$ cat src/rtl/cache_data_array.sv
// 1-read/1-write cache storage array with per-byte write enables and a
// self-clearing sweep that zeroes every entry after reset or on request.
module cache_data_array #(
  parameter  int WIDTH = 128,
  parameter  int DEPTH = 8,
  localparam int IDX_W = $clog2(DEPTH)
) (
  input  logic               clk,
  input  logic               reset_n,
  input  logic               clear,
  output logic               busy,
  input  logic               write,
  input  logic [IDX_W-1:0]   windex,
  input  logic [WIDTH/8-1:0] wmask,
  input  logic [WIDTH-1:0]   datain,
  input  logic [IDX_W-1:0]   rindex,
  output logic [WIDTH-1:0]   dataout
);

  localparam logic [0:0]       ST_CLEAR = 1'b0;
  localparam logic [0:0]       ST_READY = 1'b1;
  localparam int unsigned      NBYTES   = WIDTH / 8;
  localparam logic [IDX_W-1:0] LAST_IDX = IDX_W'(DEPTH - 1);

  logic [0:0]       r_state;
  logic [IDX_W-1:0] r_cnt;
  logic [WIDTH-1:0] r_mem [DEPTH];
  logic             w_busy;
  logic             w_last;

  assign w_busy = (r_state == ST_CLEAR);
  assign w_last = (r_cnt == LAST_IDX);

  always_ff @(posedge clk or negedge reset_n) begin
    if (!reset_n) begin
      r_state <= ST_CLEAR;
      r_cnt   <= '0;
    end else begin
      case (r_state)
        ST_CLEAR: begin
          if (w_last) begin
            r_cnt   <= '0;
            r_state <= ST_READY;
          end else begin
            r_cnt <= r_cnt + IDX_W'(1);
          end
        end
        default: begin
          if (clear) begin
            r_state <= ST_CLEAR;
            r_cnt   <= '0;
          end
        end
      endcase
    end
  end

  // Storage has no reset; the sweep owns the write port while busy, so
  // writes and clears arriving during a sweep are simply dropped.
  always_ff @(posedge clk) begin
    if (w_busy) begin
      r_mem[r_cnt] <= '0;
    end else if (write) begin
      for (int unsigned b = 0; b < NBYTES; b++) begin
        if (wmask[b]) begin
          r_mem[windex][8*b +: 8] <= datain[8*b +: 8];
        end
      end
    end
  end

  assign busy    = w_busy;
  assign dataout = w_busy ? '0 : r_mem[rindex];

endmodule
$ cat config.mk
export PLATFORM = ihp-sg13g2
export DESIGN_NAME = cache_data_array
export DESIGN_NICKNAME = d
export VERILOG_FILES = /design/src/rtl/cache_data_array.sv
export SDC_FILE = /design/constraint.sdc
export NUM_CORES = 1
export LEC_CHECK = 0
export BUFFER_PORTS_ARGS = -buffer_cell sg13g2_buf_2
export CAP_MARGIN = 40
export CORE_MARGIN = 24
export CORE_UTILIZATION = 32
export CTS_CLUSTER_DIAMETER = 200
export DETAILED_ROUTE_END_ITERATION = 6
export HOLD_SLACK_MARGIN = 0.1
export SLEW_MARGIN = 20
export SYNTH_ARGS = -nofsm -noshare
export SYNTH_HDL_FRONTEND = slang
export SYNTH_SLANG_ARGS = --single-unit
$ cat constraint.sdc
create_clock -name clk -period 1.1 [get_ports clk]
set_input_delay 0.11 -clock clk [delete_from_list [all_inputs] [get_ports clk]]
set_output_delay 0.11 -clock clk [all_outputs]
set_load 0.03 [all_outputs]
==> results by group, run 1 <==
Clock network
  – CTS tree: done
  – Clk buf depth: 4
  – Number of CTS-inserted buffers: 178
  – CTS H-tree lvls: 5
  – CTS root buf: buf_16
  – # clock sinks: 1,028
  – Clock Latency Late Sink: 0.43 ns
  – CTS Hold Bufs: 132
  – Register clock-pin slew on the reported worst setup and hold paths: 0.03 ns

Critical path
  – Worst setup SP type: register
  – Critical path class: reg2out
  – Crit-path max FO: 4
  – Crit path DAT: 1.39 ns
  – Worst Setup End Kind: output port
  – Worst endpoint required time: 0.99 ns

Floorplan
  – Die Y: 592.8 um
  – Starting Density: 0.3228
  – Core outline area: 294,200 um^2
  – Die area: 351,400 um^2
  – Die Wd: 592.8 um
  – FP Rows: 143
  – Tapcell count: 0
  – I/O Pins: 283

Timing
  – Final worst slack: -0.3992 ns
  – Final setup fails: 1,153
  – Worst Skew: 0.01974 ns
  – Fin crit share: 1.363
  – Hold_ws: 0.1549 ns
  – Unrepaired setup endpoints after global routing: yes
  – Max-fanout violation count: 1
  – Setup tns final: -350.88 ns
  – Max_slew headroom: 0.8358
  – Fin. max-slew vios: 0
  – Hold Violations, Final: 0
  – Min Tclk post-route: 1.499 ns
  – Slew of the pin with the lowest slew margin: 0.4118 ns
  – Fmax: 667.0 MHz

Layout
  – Fin area: 122,900 um^2
  – Area delta synth->final: 29.42%
  – Nets: 5,563
  – Share of layout cells above drive strength 1: 0.2461
  – # diodes: 0

Power and ir drop
  – Net Switching: 0.03104 W
  – Leak Pwr: 11,850 nW
  – Reg power frac: 0.492
  – Clk pwr share: 0.241
  – Gate power share: 0.267
  – Worst vdd ir: 0.01615 V
  – PwrDens: 1205 nW/um^2
  – Pwr Total: 0.1481 W
  – Internal power: 0.1171 W
  – Switching share of total power: 0.2095

Yosys
  – Synthesized area: 94,970 um^2
  – Synth Flop Type: dfrbpq_1
  – Synthesized instance count: 3,603
  – Cell variety after synth: 32
  – Seq cells post-synth: 1,028
  – Seq/Total Area, Yosys: 0.5303
  – Syn Area/Cell: 26.36 um^2
  – YS warnings: 1

Placement
  – Hpwl dp: 146,100 um
  – Post-Place Setup Slack: -0.7809 ns
  – Routability cong.: 0.5152
  – Dpl cell area: 107,100 um^2
  – Buffers on Ports: 282

Global route
  – Largest net degree at the start of global routing: 17
  – Tot GR Track Use: 0.07193
  – First-pass GRT wire length: 288,300 um
  – GR Overflow Total: 0
  – Initial antenna violation count: 3
  – Vias in the first global route: 34,923

Routing
  – Avg WL per Cell: 36.94 um
  – Remaining DRCs: 0
  – Post-Route WL: 199,800 um
  – Post-route ant nets: 0
  – Detailed Routing Iterations Pass 1: 4
  – DR iter-0 viols: 1,240
  – Vias per inst: 5.746
  – Via count: 31,082

Job
  – Max cap viols: 0

Outcome
  – Failing checks: fanout limit, setup timing
  – Status: finished, violations left

Hold path
  – Worst Hold Class: in2reg
[cells in the mapped netlist (3+ instances only)]
library cell	number	share of area
and2_1	13	0.0012
o21ai_1	36	0.0034
buf_2	49	0.0047
buf_1	37	0.0028
nor3_2	87	0.015
a21oi_1	134	0.013
buf_4	170	0.026
nand2b_1	130	0.012
dfrbpq_1	1028	0.53
mux2_1	1024	0.20
nand2_2	16	0.0018
nand3b_1	3	0.00040
buf_8	183	0.045
mux4_1	256	0.10
and3_2	3	0.00040
nand2_1	132	0.010
nor4_2	5	0.0011
a21oi_2	91	0.014
nor3_1	48	0.0046
buf_16	12	0.0057
and2_2	4	0.00046
inv_1	129	0.0074
[state kept, by name, summed over array words and instances (netlist names)]
register	flops
r_state	1
r_cnt	3
r_mem	1024
[metrics by stage]
stage	std cells	utilization
6_report	5409	0.4178
5_1_grt	5409	0.4178
4_1_cts	5375	0.4150
3_5_place_dp	5010	0.3638
3_3_place_gp	5008	0.3638
2_1_floorplan	4626	-
[layout make-up]
type                            instances  area (um^2)
Fill cell                           16530       171300
Sequential cell                      1028        50360
Multi-Input combinational cell       1991        36740
Timing Repair Buffer                 1054        19480
Clock buffer                          179         8119
Tie cell                             1024         7432
Inverter                              132        772.9
Clock inverter                          1        10.89
[power groups by stage]
stage / combinational (W) / sequential (W) / clock [W]
floorplan: 0.0273 / 0.0716 / 0
finish: 0.0396 / 0.0728 / 0.0357
detailed placement: 0.0349 / 0.0733 / 0
global route: 0.0419 / 0.0738 / 0.0375
global placement: 0.0346 / 0.0730 / 0
CTS: 0.0392 / 0.0729 / 0.0360
[placed cells by master (no fill, tap or decap), drive strengths merged, types with 132 or more instances in the layout]
cell type and count:
buf 1101, a21oi 225, nand2 148, dlygate4sd3 132
nor3 135, mux2 1024, tiehi 1024, dfrbpq 1028
inv 133, mux4 256
[worst max-delay path, stage by stage (launching register included)]
cell and delay [ns]:
dfrbpq_2 0.19, buf_8 0.08, buf_16 0.07, inv_16 0.03
buf_16 0.07, buf_16 0.07, buf_16 0.07, buf_2 0.09
a21oi_2 0.15, buf_8 0.13
[logic make-up (layout without fill, tap and decap cells)]
group	after synthesis	count (layout)	synth area share
mux	1280	1280	0.2983
flops	1028	1028	0.5303
buf+inv	583	1366	0.09252
simple gates	448	448	0.04837
compound gates	261	261	0.03015
xor+xnor	2	2	0.0003057
other cells	1	1024	0.00007642
[metal layers]
| layer | global-route usage | up-vias | wire length [um] |
|---|---|---|---|
| Metal1 | - | 16474 | - |
| Metal4 | 0.0001749 | 5 | 1587 |
| Metal2 | 0.1635 | 14393 | 102900 |
| Metal5 | 0 | - | 60 |
| Metal3 | 0.1270 | 210 | 95270 |
[worst paths after layout]
check,cells past startpoint,from,slack [ns],end
worst max register to register,11,r_state$_DFF_PN0_,-0.39,r_mem[2][42]$_DFFE_PP_
worst min-delay path,5,write,0.15,r_cnt[0]$_DFFE_PN0P_
worst min register to register,1,r_mem[2][35]$_DFFE_PP_,0.31,r_mem[2][35]$_DFFE_PP_
min in group asynchronous,2,reset_n,0.33,r_cnt[0]$_DFFE_PN0P_
max in group asynchronous,2,reset_n,0.74,r_state$_DFF_PN0_
worst max-delay path,9,r_state$_DFF_PN0_,-0.40,dataout[2]
[repair_timing]
item	CTS	global route
setup buffers	62	41
endpoints found under the setup margin	1153	1153
endpoints found under the hold margin	1032	1
gates resized for setup	509	67
pin swaps	41	25
Power figures use the tool's default switching activity.
==> inputs of run 2 (changes only) <==
==> constraint.sdc (replaced) <==
create_clock -name clk -period 1.61 [get_ports clk]
set_input_delay 0.161 -clock clk [delete_from_list [all_inputs] [get_ports clk]]
set_output_delay 0.161 -clock clk [all_outputs]
set_load 0.03 [all_outputs]
==> run 2 against run 1 <==
Net effect: the flow finishes with violations (fanout limit); first-iteration DRC count decreased by 2.0%; clock skew increased by 0.0073 ns; global-route usage decreased by 0.14 points; total power decreased by 34%; final cell count decreased by 3.2%; via count decreased by 2.0%; core utilization decreased by 2.3 points; worst setup slack improved by 0.51 ns; sequential share of layout area increased by 2.4 points; final area decreased by 5.6%.
==> results by group, run 2 (synthesized netlist as in run 1, its figures left out) <==
Outcome
  – Status: finished, violations left
  – Failing checks: fanout limit

Timing
  – Slew of the pin with the lowest slew margin: 0.5220 ns (+0.1102 ns)
  – Fin. max-slew vios: 0 (unchanged)
  – Worst Skew: 0.02699 ns (+0.007251 ns)
  – Fmax: 665.0 MHz
  – Unrepaired setup endpoints after global routing: yes
  – Fin crit share: 0.9339
  – Setup tns final: 0 ns (+350.88 ns)
  – Hold_ws: 0.1437 ns (-0.01122 ns)
  – Final setup fails: 0 (-100%)
  – Min Tclk post-route: 1.504 ns
  – Max_slew headroom: 0.7918 (-0.04396)
  – Hold Violations, Final: 0 (unchanged)
  – Max-fanout violation count: 1 (unchanged)

Floorplan
  – Starting Density: 0.3228 (unchanged)
  – FP Rows: 143 (unchanged)
  – I/O Pins: 283 (unchanged)
  – Tapcell count: 0 (unchanged)
  – Core outline area: 294,200 um^2 (unchanged)
  – Die area: 351,400 um^2 (unchanged)
  – Die Wd: 592.8 um (unchanged)
  – Die Y: 592.8 um (unchanged)

Placement
  – Buffers on Ports: 282 (unchanged)
  – Routability cong.: 0.5155 (about the same)
  – Hpwl dp: 143,700 um (-1.6%)

Job
  – Max cap viols: 0 (unchanged)

Critical path
  – Crit-path max FO: 8 (+4)
  – Worst endpoint required time: 1.91 ns (+0.92 ns)
  – Crit path DAT: 1.80 ns (+0.41 ns)
  – Critical path class: reg2reg
  – Worst Setup End Kind: register
  – Worst setup SP type: register

Routing
  – Post-Route WL: 197,300 um (-1.3%)
  – Detailed Routing Iterations Pass 1: 5 (+1)
  – Post-route ant nets: 0 (unchanged)
  – Avg WL per Cell: 37.69 um (+2.0%)
  – DR iter-0 viols: 1,215 (-2.0%)
  – Remaining DRCs: 0 (unchanged)
  – Via count: 30,461 (-2.0%)
  – Vias per inst: 5.819 (+1.3%)

Power and ir drop
  – PwrDens: 839.8 nW/um^2 (-30%)
  – Leak Pwr: 12,070 nW (+1.8%)
  – Worst vdd ir: 0.01789 V (+11%)

Global route
  – Largest net degree at the start of global routing: 17 (unchanged)
  – Vias in the first global route: 33,488 (-4.1%)
  – Initial antenna violation count: 1 (-2)
  – GR Overflow Total: 0 (unchanged)
  – Tot GR Track Use: 0.07058 (-0.001354)
  – First-pass GRT wire length: 280,900 um (-2.6%)

Layout
  – Top reg by flops: r_mem
  – Area delta synth->final: 22.17%
  – Biggest regs: r_mem (1024), r_cnt (3), r_state (1)
  – Most common cell after layout, fill and taps aside: dfrbpq_1
  – Share of layout cells above drive strength 1: 0.2180 (-0.02807)
  – Commonest non-fill, non-tap cells in the layout: dfrbpq_1, mux2_1, tiehi
  – Max reg flops: 1,024 (unchanged)
  – Nets: 5,388 (-3.1%)

Clock network
  – Clk buf depth: 4 (unchanged)
  – CTS H-tree lvls: 5 (unchanged)
  – Register clock-pin slew on the reported worst setup and hold paths: 0.02 ns (about the same)
  – # clock sinks: 1,028 (unchanged)
  – CTS root buf: buf_16
  – Number of CTS-inserted buffers: 178 (unchanged)
  – CTS tree: done
  – Clock Latency Late Sink: 0.43 ns (about the same)

Hold path
  – Worst Hold Class: in2reg
## run 2: cell count changes in the layout (fill, tap and decap cells not counted), moves of 10 or more
cell	previous run	this run
a21oi_2	221	197
a21oi_1	4	28
buf_4	52	82
buf_16	262	204
nor3_1	22	32
buf_8	409	198
dlygate4sd3_1	132	120
nor3_2	113	103
buf_2	228	313
## run 2: metrics by stage
step           utilization  total power [W]  cells  cell area (um^2)  worst slack [ns]
2_1_floorplan            -          0.06728   4626            102400            0.4539
3_3_place_gp        0.3448          0.07020   4852            101400           -0.3889
3_5_place_dp        0.3448          0.07059   4853            101400           -0.3884
4_1_cts             0.3824          0.09588   5164            112500         -0.002145
5_1_grt             0.3943           0.1008   5234            116000          -0.08299
6_report            0.3944          0.09744   5235            116000            0.1063
## run 2: final cells by class
type | count | area (um^2)
fill | 17086 | 178200
sequential | 1028 | 50360
multi-input combinational | 1991 | 36530
timing repair buffer | 879 | 12820
clock buffer | 179 | 8119
tie | 1024 | 7432
inverter | 132 | 756.6
clock inverter | 1 | 10.89
antenna | 1 | 5.443
## run 2: worst paths after layout
| check | start | endpoint | slack (ns) | cells after the start |
|---|---|---|---|---|
| hold / removal | datain[38] | r_mem[3][38]$_DFFE_PP_ | 0.14 | 4 |
| setup / recovery | r_state$_DFF_PN0_ | r_mem[3][116]$_DFFE_PP_ | 0.11 | 6 |
| min in group asynchronous | reset_n | r_state$_DFF_PN0_ | 0.36 | 2 |
| max in group asynchronous | reset_n | r_cnt[1]$_DFFE_PN0P_ | 1.21 | 2 |
| hold reg to reg | r_mem[5][64]$_DFFE_PP_ | r_mem[5][64]$_DFFE_PP_ | 0.31 | 1 |
| setup reg to reg | r_state$_DFF_PN0_ | r_mem[3][116]$_DFFE_PP_ | 0.11 | 6 |
## run 2: metal layers
layer / routed length, um / track usage / share of wire
Metal2: 101100 / 0.1594 / 0.51
Metal3: 94200 / 0.1251 / 0.48
Metal4: 1994 / 0.0004198 / 0.010
Metal5: 17 / 0 / 0.000086
## run 2: repair_timing
action,in CTS,in global routing
gates cloned,0,0
pin swaps,12,44
endpoints found under the hold margin,902,19
hold buffers,117,3
setup endpoints to repair,210,635
setup buffers,14,68
gates resized for setup,126,285
## run 2: critical path, cell delays in order, from the launching register on
cell      delay [ns]
dfrbpq_2        0.23
buf_1           0.15
nand2b_2        0.14
nor3_2          0.05
buf_2           0.21
a21oi_2         0.35
mux2_1          0.24
## run 2: where the power goes
part	total [W]	internal (W)	switching, W
combinational	0.0234	0.0139	0.00947
sequential	0.0498	0.0469	0.00288
clock	0.0243	0.0162	0.00811
total	0.0974	0.0770	0.0205
